### config.mk
export PLATFORM = asap7
export DESIGN_NAME = mem_arbiter_flat
export DESIGN_NICKNAME = d
export VERILOG_FILES = /design/src/rtl/core_pkg.sv /design/src/rtl/axi_if.sv /design/src/rtl/owner_fifo.sv /design/src/rtl/mem_arbiter.sv /design/src/flat_wrapper.sv
export SDC_FILE = /design/constraint.sdc
export NUM_CORES = 1
export LEC_CHECK = 0
export ABC_CLOCK_PERIOD_IN_PS = 169
export BUFFER_PORTS_ARGS = -buffer_cell BUFx4_ASAP7_75t_R
export CORE_UTILIZATION = 33
export CORNER = BC
export DETAILED_ROUTE_END_ITERATION = 6
export GPL_ROUTABILITY_DRIVEN = 0
export GPL_TIMING_DRIVEN = 0
export PLACE_DENSITY = 0.8
export SETUP_SLACK_MARGIN = 10.0
export SYNTH_ARGS = -nofsm -noshare
export SYNTH_HDL_FRONTEND = slang
export SYNTH_SLANG_ARGS = --single-unit
### constraint.sdc
# times in ps, capacitances in fF
create_clock -name aclk -period 169 [get_ports aclk]
set_input_delay 33.8 -clock aclk [delete_from_list [all_inputs] [get_ports aclk]]
set_output_delay 33.8 -clock aclk [all_outputs]
set_load 1 [all_outputs]
### src/rtl/core_pkg.sv
// ============================================================================
// Module : core (package)
// Brief  : Shared types for the core memory path (requester identifiers).
// Rev    : 1.0 - initial release
// ============================================================================
`default_nettype none

package core;

  typedef enum logic {
    PORT_INST = 1'b0,
    PORT_DATA = 1'b1
  } port_t;

endpackage

`default_nettype wire

### src/rtl/axi_if.sv
// ============================================================================
// Module : axi (interface)
// Brief  : AXI4 read-channel subset (AR and R) with master/slave modports.
// Rev    : 1.0 - initial release
// ============================================================================
`default_nettype none

interface axi #(
  parameter int ADDR_W = 32,
  parameter int DATA_W = 32
);
  logic [ADDR_W-1:0] araddr;
  logic [2:0]        arprot;
  logic              arvalid;
  logic              arready;
  logic [DATA_W-1:0] rdata;
  logic [1:0]        rresp;
  logic              rvalid;
  logic              rready;

  modport master (
    output araddr, arprot, arvalid, rready,
    input  arready, rdata, rresp, rvalid
  );

  modport slave (
    input  araddr, arprot, arvalid, rready,
    output arready, rdata, rresp, rvalid
  );
endinterface

`default_nettype wire

### src/rtl/owner_fifo.sv
// ============================================================================
// Module : owner_fifo
// Brief  : Synchronous FIFO of requester identifiers recording who owns each
//          outstanding downstream read, oldest at the head.
// Rev    : 1.0 - initial release
// ============================================================================
`default_nettype none

module owner_fifo
  import core::*;
#(
  parameter int DEPTH = 4
) (
  input  logic  aclk,
  input  logic  aresetn,
  input  logic  push,
  input  port_t push_port,
  input  logic  pop,
  output logic  full,
  output logic  empty,
  output port_t head
);

  localparam int            AW       = $clog2(DEPTH);
  localparam logic [AW-1:0] PTR_ONE  = 1;
  localparam logic [AW:0]   CNT_ONE  = 1;
  localparam logic [AW:0]   CNT_FULL = (AW + 1)'(DEPTH);

  logic [AW-1:0] wr_ptr_q, wr_ptr_d;
  logic [AW-1:0] rd_ptr_q, rd_ptr_d;
  logic [AW:0]   count_q, count_d;
  port_t         mem_q [DEPTH];
  port_t         mem_d [DEPTH];

  logic push_ok;
  logic pop_ok;

  assign full    = (count_q == CNT_FULL);
  assign empty   = (count_q == '0);
  assign head    = mem_q[rd_ptr_q];
  // Fullness is judged on the start-of-cycle count; a same-cycle pop never frees a slot.
  assign push_ok = push & ~full;
  assign pop_ok  = pop & ~empty;

  always_comb begin
    mem_d    = mem_q;
    wr_ptr_d = wr_ptr_q;
    rd_ptr_d = rd_ptr_q;
    count_d  = count_q;
    if (push_ok) begin
      mem_d[wr_ptr_q] = push_port;
      wr_ptr_d        = wr_ptr_q + PTR_ONE;
    end
    if (pop_ok) begin
      rd_ptr_d = rd_ptr_q + PTR_ONE;
    end
    case ({push_ok, pop_ok})
      2'b10:   count_d = count_q + CNT_ONE;
      2'b01:   count_d = count_q - CNT_ONE;
      default: count_d = count_q;
    endcase
  end

  always_ff @(posedge aclk or negedge aresetn) begin
    if (!aresetn) begin
      wr_ptr_q <= '0;
      rd_ptr_q <= '0;
      count_q  <= '0;
      for (int i = 0; i < DEPTH; i++) begin
        mem_q[i] <= PORT_INST;
      end
    end else begin
      wr_ptr_q <= wr_ptr_d;
      rd_ptr_q <= rd_ptr_d;
      count_q  <= count_d;
      mem_q    <= mem_d;
    end
  end

endmodule

`default_nettype wire

### src/rtl/mem_arbiter.sv
// ============================================================================
// Module : mem_arbiter
// Brief  : Shares one AXI4 read port between instruction fetch and load unit;
//          routes in-order R responses back through an owner FIFO.
//          Define ARBITER_RR_EN for round-robin, otherwise data has fixed
//          priority over inst.
// Rev    : 1.0 - initial release
// ============================================================================
`default_nettype none

module mem_arbiter
  import core::*;
#(
  parameter int DEPTH = 4
) (
  input  logic aclk,
  input  logic aresetn,
  axi.slave    inst,
  axi.slave    data,
  axi.master   cache
);

  logic  fifo_full;
  logic  fifo_empty;
  port_t head;

  logic  lock_q, lock_d;
  port_t lock_owner_q, lock_owner_d;
  port_t prio;
  port_t sel;
  logic  sel_valid;
  logic  ar_open;
  logic  ar_valid;
  logic  ar_hs;
  logic  r_active;
  logic  owner_rready;
  logic  r_ready;
  logic  r_hs;

`ifdef ARBITER_RR_EN
  port_t rr_q, rr_d;

  // Priority flips to whichever requester was not just served.
  always_comb begin
    rr_d = rr_q;
    if (ar_hs) begin
      rr_d = (sel == PORT_DATA) ? PORT_INST : PORT_DATA;
    end
  end

  always_ff @(posedge aclk or negedge aresetn) begin
    if (!aresetn) begin
      rr_q <= PORT_DATA;
    end else begin
      rr_q <= rr_d;
    end
  end

  assign prio = rr_q;
`else
  assign prio = PORT_DATA;
`endif

  always_comb begin
    sel = PORT_INST;
    if (lock_q) begin
      sel = lock_owner_q;
    end else if (inst.arvalid && data.arvalid) begin
      sel = prio;
    end else if (data.arvalid) begin
      sel = PORT_DATA;
    end
  end

  assign sel_valid     = (sel == PORT_DATA) ? data.arvalid : inst.arvalid;
  assign ar_open       = aresetn & ~fifo_full;
  assign ar_valid      = ar_open & sel_valid;
  assign ar_hs         = ar_valid & cache.arready;

  assign cache.arvalid = ar_valid;
  assign cache.araddr  = (sel == PORT_DATA) ? data.araddr : inst.araddr;
  assign cache.arprot  = (sel == PORT_DATA) ? data.arprot : inst.arprot;
  assign inst.arready  = ar_open & (sel == PORT_INST) & cache.arready;
  assign data.arready  = ar_open & (sel == PORT_DATA) & cache.arready;

  // A presented-but-stalled AR pins the owner so the downstream address stays stable.
  always_comb begin
    lock_d       = lock_q;
    lock_owner_d = lock_owner_q;
    if (ar_hs) begin
      lock_d = 1'b0;
    end else if (ar_valid) begin
      lock_d       = 1'b1;
      lock_owner_d = sel;
    end
  end

  always_ff @(posedge aclk or negedge aresetn) begin
    if (!aresetn) begin
      lock_q       <= 1'b0;
      lock_owner_q <= PORT_INST;
    end else begin
      lock_q       <= lock_d;
      lock_owner_q <= lock_owner_d;
    end
  end

  assign r_active     = aresetn & ~fifo_empty;
  assign owner_rready = (head == PORT_DATA) ? data.rready : inst.rready;
  assign r_ready      = r_active & owner_rready;
  assign r_hs         = cache.rvalid & r_ready;

  assign cache.rready = r_ready;
  assign inst.rvalid  = r_active & (head == PORT_INST) & cache.rvalid;
  assign data.rvalid  = r_active & (head == PORT_DATA) & cache.rvalid;
  assign inst.rdata   = cache.rdata;
  assign data.rdata   = cache.rdata;
  assign inst.rresp   = cache.rresp;
  assign data.rresp   = cache.rresp;

  owner_fifo #(
    .DEPTH (DEPTH)
  ) u_owner_fifo (
    .aclk      (aclk),
    .aresetn   (aresetn),
    .push      (ar_hs),
    .push_port (sel),
    .pop       (r_hs),
    .full      (fifo_full),
    .empty     (fifo_empty),
    .head      (head)
  );

endmodule

`default_nettype wire
### src/flat_wrapper.sv
// flat-port wrapper written by rule: the top's interface ports become plain ports
module mem_arbiter_flat import core::*;
#(
  parameter int DEPTH = 4
)
  (aclk, aresetn, inst_araddr, inst_arprot, inst_arvalid, inst_rready, inst_arready, inst_rdata, inst_rresp, inst_rvalid, data_araddr, data_arprot, data_arvalid, data_rready, data_arready, data_rdata, data_rresp, data_rvalid, cache_araddr, cache_arprot, cache_arvalid, cache_rready, cache_arready, cache_rdata, cache_rresp, cache_rvalid);
  axi inst_i ();
  axi data_i ();
  axi cache_i ();
  input  logic aclk;
  input  logic aresetn;
  input wire logic [$bits(inst_i.araddr)-1:0] inst_araddr;
  input wire logic [$bits(inst_i.arprot)-1:0] inst_arprot;
  input wire logic [$bits(inst_i.arvalid)-1:0] inst_arvalid;
  input wire logic [$bits(inst_i.rready)-1:0] inst_rready;
  output wire logic [$bits(inst_i.arready)-1:0] inst_arready;
  output wire logic [$bits(inst_i.rdata)-1:0] inst_rdata;
  output wire logic [$bits(inst_i.rresp)-1:0] inst_rresp;
  output wire logic [$bits(inst_i.rvalid)-1:0] inst_rvalid;
  input wire logic [$bits(data_i.araddr)-1:0] data_araddr;
  input wire logic [$bits(data_i.arprot)-1:0] data_arprot;
  input wire logic [$bits(data_i.arvalid)-1:0] data_arvalid;
  input wire logic [$bits(data_i.rready)-1:0] data_rready;
  output wire logic [$bits(data_i.arready)-1:0] data_arready;
  output wire logic [$bits(data_i.rdata)-1:0] data_rdata;
  output wire logic [$bits(data_i.rresp)-1:0] data_rresp;
  output wire logic [$bits(data_i.rvalid)-1:0] data_rvalid;
  output wire logic [$bits(cache_i.araddr)-1:0] cache_araddr;
  output wire logic [$bits(cache_i.arprot)-1:0] cache_arprot;
  output wire logic [$bits(cache_i.arvalid)-1:0] cache_arvalid;
  output wire logic [$bits(cache_i.rready)-1:0] cache_rready;
  input wire logic [$bits(cache_i.arready)-1:0] cache_arready;
  input wire logic [$bits(cache_i.rdata)-1:0] cache_rdata;
  input wire logic [$bits(cache_i.rresp)-1:0] cache_rresp;
  input wire logic [$bits(cache_i.rvalid)-1:0] cache_rvalid;
  assign inst_i.araddr = inst_araddr;
  assign inst_i.arprot = inst_arprot;
  assign inst_i.arvalid = inst_arvalid;
  assign inst_i.rready = inst_rready;
  assign inst_arready = inst_i.arready;
  assign inst_rdata = inst_i.rdata;
  assign inst_rresp = inst_i.rresp;
  assign inst_rvalid = inst_i.rvalid;
  assign data_i.araddr = data_araddr;
  assign data_i.arprot = data_arprot;
  assign data_i.arvalid = data_arvalid;
  assign data_i.rready = data_rready;
  assign data_arready = data_i.arready;
  assign data_rdata = data_i.rdata;
  assign data_rresp = data_i.rresp;
  assign data_rvalid = data_i.rvalid;
  assign cache_araddr = cache_i.araddr;
  assign cache_arprot = cache_i.arprot;
  assign cache_arvalid = cache_i.arvalid;
  assign cache_rready = cache_i.rready;
  assign cache_i.arready = cache_arready;
  assign cache_i.rdata = cache_rdata;
  assign cache_i.rresp = cache_rresp;
  assign cache_i.rvalid = cache_rvalid;
  mem_arbiter #(.DEPTH(DEPTH)) u_core (.aclk(aclk), .aresetn(aresetn), .inst(inst_i), .data(data_i), .cache(cache_i));
endmodule
==> impl_metrics.tcl, run 1 <==
set metrics [dict create \
    synth_cells 233 \
    vias 3033 \
    fin_area_um2 51.7 \
    clock_latency_ps 31 \
    grt_remaining_overflow 0 \
    cts_root_buf "BUFx2" \
    worst_slack_ps -58.4 \
    utilization_pct 72.9 \
    cts_hold_buf 0 \
    synth.top_cell.area_share_pct 24.7 \
    synth_commonest_cells "BUFx2 (81), AND3x1 (38), AO21x1 (35), DFFASRHQNx1 (13), NAND2x1 (9)" \
    row_count 31 \
    core_area_um2 71.0 \
    track_usage_pct 9.93 \
    p_int_uw 1420 \
    ant_nets 0 \
    synth_flop_cell "DFFASRHQNx1" \
    syn_avg_cell_area_um2 0.103 \
    firstDrtPassIters 2 \
    drt-m2-wl_um 261 \
    whs_ps 2.83 \
    fp.dieH_um 10.5 \
    grt_first_pass_wirelength_um 1400 \
    startpoint_type "register" \
    crit_required_ps 135 \
    critPathKind "register to primary output" \
    synth_area_leader_cell "BUFx2" \
    yosysMostFrequentCell "BUFx2" \
    ioPinCount 221 \
    fin_crit_sh_pct 135 \
    area_delta_synth_final_pct 116 \
    worstMarginPinSlew_ps 41.3 \
    p_leak_uw 0.0350 \
    violations "negative setup slack" \
    finalSetupViolCount 54 \
    numPortBuffers 186 \
    hpwlAfterDp_um 785 \
    slew_headroom_pct 87.1 \
    max_freq_mhz 4400 \
    wl_m3_um 400 \
    placed_cell_area_um2 46.2 \
    synth_seq_area_share_pct 20.6 \
    htree_num_levels 1 \
    grt_max_degree 19 \
    chipWidth_um 10.5 \
    cts.clk_slew.worst_paths_ps 19 \
    dr_wl_m4_um 161 \
    switching_power_uw 754 \
    synth_cell_type_count 29 \
    slew_viol_final 0 \
    max_cap_viol_count 0 \
    crit_arrival_ps 194 \
    p_per_area_nw_per_um2 42100 \
    drc 0 \
    wl_um 949 \
    place_ws_ps -35.5 \
    status "finished with violations" \
    synth_area_leaders "BUFx2 (25%), DFFASRHQNx1 (21%), AND3x1 (14%)" \
    power_frac_seq_pct 12.2 \
    fill_cells 387 \
    max-clock-path-buffers 2 \
    yosysWarnings 1 \
    die_area_um2 111 \
    drive_gt1_share_pct 71.4 \
    grt_pass1_vias 3060 \
    period_needed_ps 227 \
    p_total_uw 2180 \
    finalHoldViolCount 0 \
    ys_ff_latch 13 \
    rsz0062_at_grt "yes" \
    start_util_pct 33.7 \
    wl_per_cell_um 1.77 \
    antenna-diode-count 0 \
    syn_area_um2 23.9 \
    fin_skew_ps 2.61 \
    path_max_fanout 5 \
    hold_class "primary input to async pin" \
    synth-async-reset-ratio_pct 100 \
    critPathCaptureType "primary output" \
    nNetsFinal 588 \
    cts_tree "done" \
    vias_per_cell 5.65 \
    first_iter_violations 44 \
    cts_buffers 3 \
    combPwrFrac_pct 83.0 \
    clkSinkCount 13 \
    clkPwrFrac_pct 4.7 \
    switching_share_pct 34.6 \
    peakVddDrop_v 0.00983 \
]
[stage by stage]
step           cells  setup TNS (ps)
2_1_floorplan    245            -197
3_3_place_gp     493           -1031
3_5_place_dp     493           -1062
4_1_cts          523           -2504
5_1_grt          537           -2875
6_report         537           -2594
[logic make-up (layout without fill, tap and decap cells)]
logic type,count (synthesis),in the layout,synth area share [%]
other,1,13,0.183
buffers and inverters,91,320,27.0
XOR/XNOR,7,7,4.81
AND/OR/NAND/NOR,68,68,25.6
flip-flops,13,13,20.6
AO/OA/AOI/OAI,53,54,21.9
[placed cells by master, fill, tap and decap left out, types with 2 or more instances in the layout]
master       count
BUFx4          145
BUFx2           73
BUFx4f          43
AND3x1          38
AO21x1          35
BUFx3           25
BUFx6f          24
DFFASRHQNx1     13
TIEHIx1         13
INVx1            8
NAND2x1          7
OA21x2           5
OAI21x1          4
NOR2x1           4
OR3x1            4
XNOR2x2          4
OR2x2            3
OA211x2          3
AND2x2           3
NAND2x2          2
AND2x4           2
AOI21x1          2
XNOR2x1          2
[worst paths after layout]
| kind | cells after the start | start | slack [ps] | endpoint |
|---|---|---|---|---|
| worst max-delay path | 6 | u_core.u_owner_fifo.rd_ptr_q[0] | -58 | cache_rready |
| worst min-delay path | 1 | aresetn | 3 | u_core.u_owner_fifo.mem_q[0] |
| worst max register to register | 8 | u_core.u_owner_fifo.rd_ptr_q[0] | -41 | u_core.u_owner_fifo.count_q[2] |
| worst min register to register | 1 | u_core.u_owner_fifo.mem_q[2] | 40 | u_core.u_owner_fifo.mem_q[2] |
| max in group asynchronous | 1 | aresetn | 152 | u_core.u_owner_fifo.count_q[1] |
| min in group aclk | 4 | cache_arready | 30 | u_core.lock_owner_q |
[critical path, stage by stage, from the launching register on]
cell and delay, ps:
DFFASRHQNx1 56, NAND2x1 8, OA211x2 28, OR3x2 27
NAND2x1 10, AND3x1 19, BUFx4f 13
[state kept, by name, summed over array words and instances (netlist names)]
| register | flops |
|---|---|
| u_core.lock_owner_q | 1 |
| u_core.lock_q | 1 |
| u_core.u_owner_fifo.count_q | 3 |
| u_core.u_owner_fifo.mem_q | 4 |
| u_core.u_owner_fifo.rd_ptr_q | 2 |
| u_core.u_owner_fifo.wr_ptr_q | 2 |
[repair_timing]
| item | CTS | global route |
|---|---|---|
| gates resized for setup | 53 | 19 |
| setup buffers | 23 | 12 |
| pin swaps | 30 | 39 |
| setup endpoints to repair | 54 | 54 |
| gates cloned | 3 | 4 |
[layer usage]
| layer | GRT usage (%) | vias to the layer above | share of wire (%) |
|---|---|---|---|
| M3 | 18.7 | 296 | 42 |
| M7 | 0 | - | 0 |
| M5 | 6.96 | 0 | 13 |
| M4 | 8.27 | 133 | 17 |
| M1 | - | 1184 | - |
| M6 | 0 | 0 | 0 |
| M2 | 15.5 | 1420 | 28 |
[power groups by stage]
stage                     registers [µW]  clock network [µW]  logic, µW
after floorplan                      269                   0        894
final                                266                 103       1810
after detailed placement             276                   0       1410
after CTS                            268                 104       1650
after global placement               274                   0       1400
after global routing                 270                 108       1870
[layout make-up]
type,instances,area [µm²],area share [%]
timing repair buffer,225,23.7,45.8
sequential,13,4.93,9.53
clock buffer,4,0.452,0.874
tie,13,0.569,1.10
buffer,82,6.91,13.4
multi-input combinational,129,12.9,25.0
inverter,9,0.408,0.790
tap,62,1.81,3.50
Power figures use the tool's default switching activity.
==> run 2: changes to the inputs <==
--- a/config.mk
+++ b/config.mk
@@ -7,6 +7,7 @@
 export LEC_CHECK = 0
 export ABC_CLOCK_PERIOD_IN_PS = 169
 export BUFFER_PORTS_ARGS = -buffer_cell BUFx4_ASAP7_75t_R
+export CORE_ASPECT_RATIO = 1.1
 export CORE_UTILIZATION = 33
 export CORNER = BC
 export DETAILED_ROUTE_END_ITERATION = 6
==> run 2 against run 1 <==
Compared with the run above:
- the run still ends with negative setup slack unresolved
- hold slack improved by 2.0 ps
- combinational power barely moved
- die area barely moved
- fmax fell by 0.65%
- highest routed layer unchanged
- largest cell class unchanged
- design area fell by 0.68%
- critical endpoint unchanged
- sequential share of layout area rose by 0.065 points
- critical path depth rose by 1
- core utilization rose by 1.0 points
- sequential power barely moved
- non-clock buffer count fell by 2
- global-route usage fell by 0.28 points
- flip-flop and latch count did not move
==> impl_metrics.tcl, run 2 (same netlist as run 1, synthesis figures left out) <==
set metrics [dict create \
    whs_ps 4.83 \
    grt_max_degree 19 \
    slew_viol_final 0 \
    startpoint_type "register" \
    p_leak_uw 0.0346 \
    finalHoldViolCount 0 \
    place_ws_ps -36.2 \
    grt_pass1_vias 2930 \
    hold_class "primary input to async pin" \
    wl_um 945 \
    drive_gt1_share_pct 71.2 \
    cp_top_family "flip-flops" \
    fill_cells 388 \
    worst_slack_ps -59.9 \
    p_per_area_nw_per_um2 41400 \
    max-clock-path-buffers 2 \
    period_needed_ps 229 \
    wl_per_cell_um 1.76 \
    first_iter_violations 44 \
    die_area_um2 111 \
    path_max_fanout 5 \
    critPathCaptureType "primary output" \
    worstPathCellList "NAND2x1, OA211x2, BUFx3, OAI21x1, NAND2x1, AND3x1, BUFx4f" \
    cp_common_cell "NAND2x1" \
    cts_root_buf "BUFx2" \
    layout.cells.most_common "BUFx4" \
    critPathBufInv 2 \
    clkSinkCount 13 \
    status "finished with violations" \
    htree_num_levels 1 \
    top_register "u_core.u_owner_fifo.mem_q" \
    layout_common_cells "BUFx4 (145), BUFx2 (73), BUFx4f (40)" \
    fp.dieH_um 10.9 \
    ant_nets 0 \
    violations "negative setup slack" \
    grt_remaining_overflow 0 \
    cts_hold_buf 0 \
    ioPinCount 221 \
    worstMarginPinSlew_ps 39.2 \
    max_cap_viol_count 0 \
    nNetsFinal 586 \
    numPortBuffers 186 \
    chipWidth_um 10.1 \
    clock_latency_ps 31 \
    largest_register_ff_count 4 \
    crit_required_ps 135 \
    hpwlAfterDp_um 782 \
    track_usage_pct 9.65 \
    fin_setup_tns_ps -2605 \
    cts_buffers 3 \
    slew_headroom_pct 87.8 \
    critPathKind "register to primary output" \
    rsz0062_at_grt "yes" \
    antenna-diode-count 0 \
    fin_skew_ps 1.99 \
    area_delta_synth_final_pct 114 \
    cp_slowest_cell "DFFASRHQNx1" \
    fin_crit_sh_pct 135 \
    row_count 32 \
    firstDrtPassIters 3 \
    cts_tree "done" \
    start_util_pct 34.4 \
    crit_arrival_ps 195 \
    critical_path.max_stage_delay_ps 56 \
    p_total_uw 2120 \
    max_freq_mhz 4370 \
    vias_per_cell 5.64 \
    placed_cell_area_um2 46.3 \
    fin_area_um2 51.4 \
    core_area_um2 69.5 \
    drc 0 \
    peakVddDrop_v 0.0106 \
    vias 3026 \
    grt_first_pass_wirelength_um 1380 \
    cts.clk_slew.worst_paths_ps 18 \
    finalSetupViolCount 54 \
    top_regs "u_core.u_owner_fifo.mem_q: 4 flops, u_core.u_owner_fifo.count_q: 3 flops" \
]
-- run 2: cell type report --
cell class	instances	area (µm²)	area share [%]
Tie cell	13	0.569	1.11
Sequential cell	13	4.93	9.60
Tap cell	64	1.87	3.63
Multi-Input combinational cell	129	13.0	25.3
Inverter	9	0.408	0.795
Buffer	82	6.88	13.4
Clock buffer	4	0.292	0.568
Timing Repair Buffer	223	23.4	45.6
-- run 2: power breakdown --
group | switching (µW) | total [µW] | internal, µW
Clock | 38.2 | 69.7 | 31.5
Combinational | 648 | 1790 | 1140
Sequential | 62.6 | 268 | 206
Total | 749 | 2120 | 1370
-- run 2: through the flow --
step,util [%],std cells
floorplan,-,245
global placement,66.5,495
detailed placement,66.5,495
CTS,72.2,528
global route,73.9,537
finish,73.9,537
-- run 2: path summary, 6_finish.rpt --
kind	startpoint	endpoint	slack, ps	cells past startpoint
max	u_core.u_owner_fifo.rd_ptr_q[0]	cache_rready	-60	7
min	aresetn	u_core.u_owner_fifo.mem_q[1]	5	1
max reg2reg	u_core.u_owner_fifo.rd_ptr_q[0]	u_core.u_owner_fifo.count_q[2]	-41	7
min reg2reg	u_core.u_owner_fifo.mem_q[2]	u_core.u_owner_fifo.mem_q[2]	41	1
max in group asynchronous	aresetn	u_core.u_owner_fifo.count_q[1]	153	1
min in group aclk	cache_arready	u_core.lock_owner_q	29	4
-- run 2: worst reg2reg max path: stages (launching register included) --
cell and delay [ps]:
DFFASRHQNx1 56, AND2x2 22, AOI211x1 12, OR3x2 32, BUFx3 15, AO21x2 23
AO32x1 28, XNOR2x1 10
-- run 2: metal layers --
| metal | wire length, µm | up-vias | track usage (%) |
|---|---|---|---|
| M7 | 0 | - | 0 |
| M1 | - | 1181 | - |
| M5 | 93 | 0 | 5.74 |
| M6 | 0 | 0 | 0 |
| M4 | 157 | 108 | 4.61 |
| M2 | 287 | 1443 | 18.7 |
| M3 | 406 | 294 | 18.5 |
-- run 2: what timing repair did --
| item | 4_1_cts | 5_1_grt |
|---|---|---|
| pin swaps | 46 | 35 |
| resized for setup | 55 | 17 |
| cloned | 5 | 2 |
| endpoints found under the setup margin | 54 | 54 |
| setup buffers | 24 | 9 |
==> run 3: changes to the inputs <==
--- a/config.mk
+++ b/config.mk
@@ -8,7 +8,7 @@
 export ABC_CLOCK_PERIOD_IN_PS = 169
 export BUFFER_PORTS_ARGS = -buffer_cell BUFx4_ASAP7_75t_R
 export CORE_ASPECT_RATIO = 1.1
-export CORE_UTILIZATION = 33
+export CORE_UTILIZATION = 34
 export CORNER = BC
 export DETAILED_ROUTE_END_ITERATION = 6
 export GPL_ROUTABILITY_DRIVEN = 0
@@ -17,4 +17,6 @@
 export SETUP_SLACK_MARGIN = 10.0
 export SYNTH_ARGS = -nofsm -noshare
 export SYNTH_HDL_FRONTEND = slang
+export SYNTH_HIERARCHICAL = 1
+export SYNTH_MINIMUM_KEEP_SIZE = 0
 export SYNTH_SLANG_ARGS = --single-unit
==> run 3 against run 2 <==
Compared with the run above:
- the run still ends with negative setup slack unresolved
- register-to-register slack got worse by 37 ps
- wire length grew 8.5%
- core utilization decreased by 1.1 points
- clock power increased by 3.0%
- die area is 3.5% higher
- flip-flop and latch count unchanged
- critical endpoint is now u_core/u_owner_fifo/count_q[2]
- sequential power shrank 10%
- via count hardly changed
- non-clock buffer count is 22 lower
- first-iteration DRC count increased by 110%
==> impl_metrics.tcl, run 3 <==
set metrics [dict create \
    max_cap_viol_count 0 \
    track_usage_pct 10.5 \
    fin_crit_sh_pct 147 \
    grt_pass1_vias 2965 \
    layout.cells.most_common "BUFx4" \
    nNetsFinal 578 \
    vias 3023 \
    worst_slack_ps -78.9 \
    cts_root_buf "BUFx2" \
    clock_latency_ps 31 \
    drive_gt1_share_pct 81.9 \
    synth-async-reset-ratio_pct 100 \
    top_regs "u_core/u_owner_fifo/mem_q: 4 flops, u_core/u_owner_fifo/count_q: 3 flops" \
    synth_flop_cell "DFFASRHQNx1" \
    numPortBuffers 186 \
    rsz0062_at_grt "yes" \
    hold_class "primary input to async pin" \
    grt_first_pass_wirelength_um 1530 \
    worstMarginPinSlew_ps 43.2 \
    critPathLaunch "u_core/u_owner_fifo/rd_ptr_q[1]" \
    drc 0 \
    wl_um 1030 \
    clkSinkCount 13 \
    synth_commonest_cells "BUFx2 (68), AND2x2 (41), AO21x2 (30), INVx1 (17), DFFASRHQNx1 (13)" \
    largest_register_ff_count 4 \
    finalSetupViolCount 52 \
    startpoint_type "register" \
    yosysWarnings 34 \
    area_delta_synth_final_pct 108 \
    rr_startpoint "u_core/u_owner_fifo/rd_ptr_q[1]" \
    synth_cell_type_count 29 \
    crit_end "u_core/u_owner_fifo/count_q[2]" \
    ioPinCount 221 \
    critPathKind "register to register" \
    p_leak_uw 0.0389 \
    firstDrtPassIters 4 \
    place_ws_ps -84.8 \
    peakVddDrop_v 0.0118 \
    finalHoldViolCount 0 \
    top_register "u_core/u_owner_fifo/mem_q" \
    synth_seq_area_share_pct 19.2 \
    row_count 33 \
    synth_cells 244 \
    grt_max_degree 21 \
    ant_nets 0 \
    synth_area_leader_cell "BUFx2" \
    first_iter_violations 91 \
    period_needed_ps 248 \
    path_max_fanout 5 \
    r2r_setup_slack_ps -79 \
    cts_buffers 3 \
    cts_hold_buf 0 \
    dpl.cell_count 507 \
    syn_avg_cell_area_um2 0.105 \
    fin_skew_ps 2.13 \
    synth.top_cell.area_share_pct 19.3 \
    p_per_area_nw_per_um2 39400 \
    instances_no_fill 531 \
    max_freq_mhz 4030 \
    fp.dieH_um 11.1 \
    layout_common_cells "BUFx4 (147), BUFx2 (72), BUFx6f (38)" \
    ys_ff_latch 13 \
    slew_headroom_pct 86.5 \
    chipWidth_um 10.3 \
    die_area_um2 115 \
    antenna-diode-count 0 \
    wl_per_cell_um 1.93 \
    htree_num_levels 1 \
    crit_arrival_ps 276 \
    cts.clk_slew.worst_paths_ps 19 \
    violations "negative setup slack" \
    hpwlAfterDp_um 852 \
    status "finished with violations" \
    start_util_pct 35.0 \
    worst-r2r-cell-count 10 \
    core_area_um2 73.6 \
    r2r-end "u_core/u_owner_fifo/count_q[2]" \
    grt_remaining_overflow 0 \
    yosysMostFrequentCell "BUFx2" \
    whs_ps 5.55 \
    syn_area_um2 25.7 \
    slew_viol_final 0 \
    critPathCaptureType "register" \
    max-clock-path-buffers 2 \
    vias_per_cell 5.69 \
    synth_area_leaders "BUFx2 (19%), DFFASRHQNx1 (19%), AND2x2 (14%)" \
    crit_required_ps 197 \
    cts_tree "done" \
]
## run 3: power by group
group	leakage [µW]	switching (µW)	total (µW)	internal [µW]
sequential	0.00151	54.7	241	186
combinational	0.0372	597	1800	1200
clock	0.000174	40.3	71.8	31.5
total	0.0389	692	2110	1420
## run 3: layout make-up
cell class	instances	area (µm²)
buffer	76	6.82
clock buffer	4	0.292
fill	385	20.0
inverter	18	0.991
multi-input combinational	134	14.6
sequential	13	4.93
tap	66	1.92
tie	13	0.569
timing repair buffer	207	23.5
## run 3: per-stage QoR
step | cell area (µm²) | power, µW | util (%) | TNS (ps)
floorplan | 27.6 | 1180 | - | -847
global placement | 48.6 | 1650 | 66.0 | -1836
detailed placement | 48.6 | 1660 | 66.0 | -1876
CTS | 53.4 | 2110 | 72.6 | -2826
global route | 53.6 | 2170 | 72.8 | -3039
finish | 53.6 | 2110 | 72.8 | -2724
## run 3: routing by layer
metal	track usage, %	wire length, µm	up-vias
M1	-	-	1149
M2	21.0	352	1460
M3	19.7	450	280
M4	4.53	105	134
M5	6.19	117	0
M6	0	0	0
M7	0	0	-
## run 3: timing repair
| action | CTS | global route |
|---|---|---|
| pin swaps | 33 | 17 |
| setup buffers | 16 | 0 |
| cloned | 6 | 0 |
| resized for setup | 90 | 12 |
| endpoints found under the setup margin | 54 | 54 |
## run 3: logic make-up (layout without fill, tap and decap cells)
kind of cell,count (synthesis),count (layout),synth area share [%]
DFF,13,13,19.2
buffers and inverters,95,305,29.6
and+or+nand+nor,74,74,25.9
other,2,13,0.340
xor gates and xnor gates,5,5,3.23
AOI/OAI and AO/OA,55,55,21.7
## run 3: worst min-delay path by stage
| stage | start | endpoint | slack (ps) | cells past startpoint |
|---|---|---|---|---|
| 2_1_floorplan | aresetn | u_core/lock_owner_q | 17 | 0 |
| 3_3_place_gp | u_core/u_owner_fifo/mem_q[3] | u_core/u_owner_fifo/mem_q[3] | 41 | 1 |
| 3_5_place_dp | u_core/u_owner_fifo/mem_q[3] | u_core/u_owner_fifo/mem_q[3] | 41 | 1 |
| 4_1_cts | aresetn | u_core/u_owner_fifo/mem_q[3] | 5 | 1 |
| 5_1_grt | aresetn | u_core/u_owner_fifo/count_q[0] | 5 | 1 |
| 6_report | aresetn | u_core/u_owner_fifo/count_q[2] | 6 | 1 |
## run 3: critical path: stages, from the launching register on
cell and delay [ps]:
DFFASRHQNx1 56, NAND2x1 8, OA211x2 25, AO21x2 22, AND2x2 15, AO21x1 15, AND3x1 14, AND2x4 18
OR3x1 24, OR3x1 20, OA211x2 25
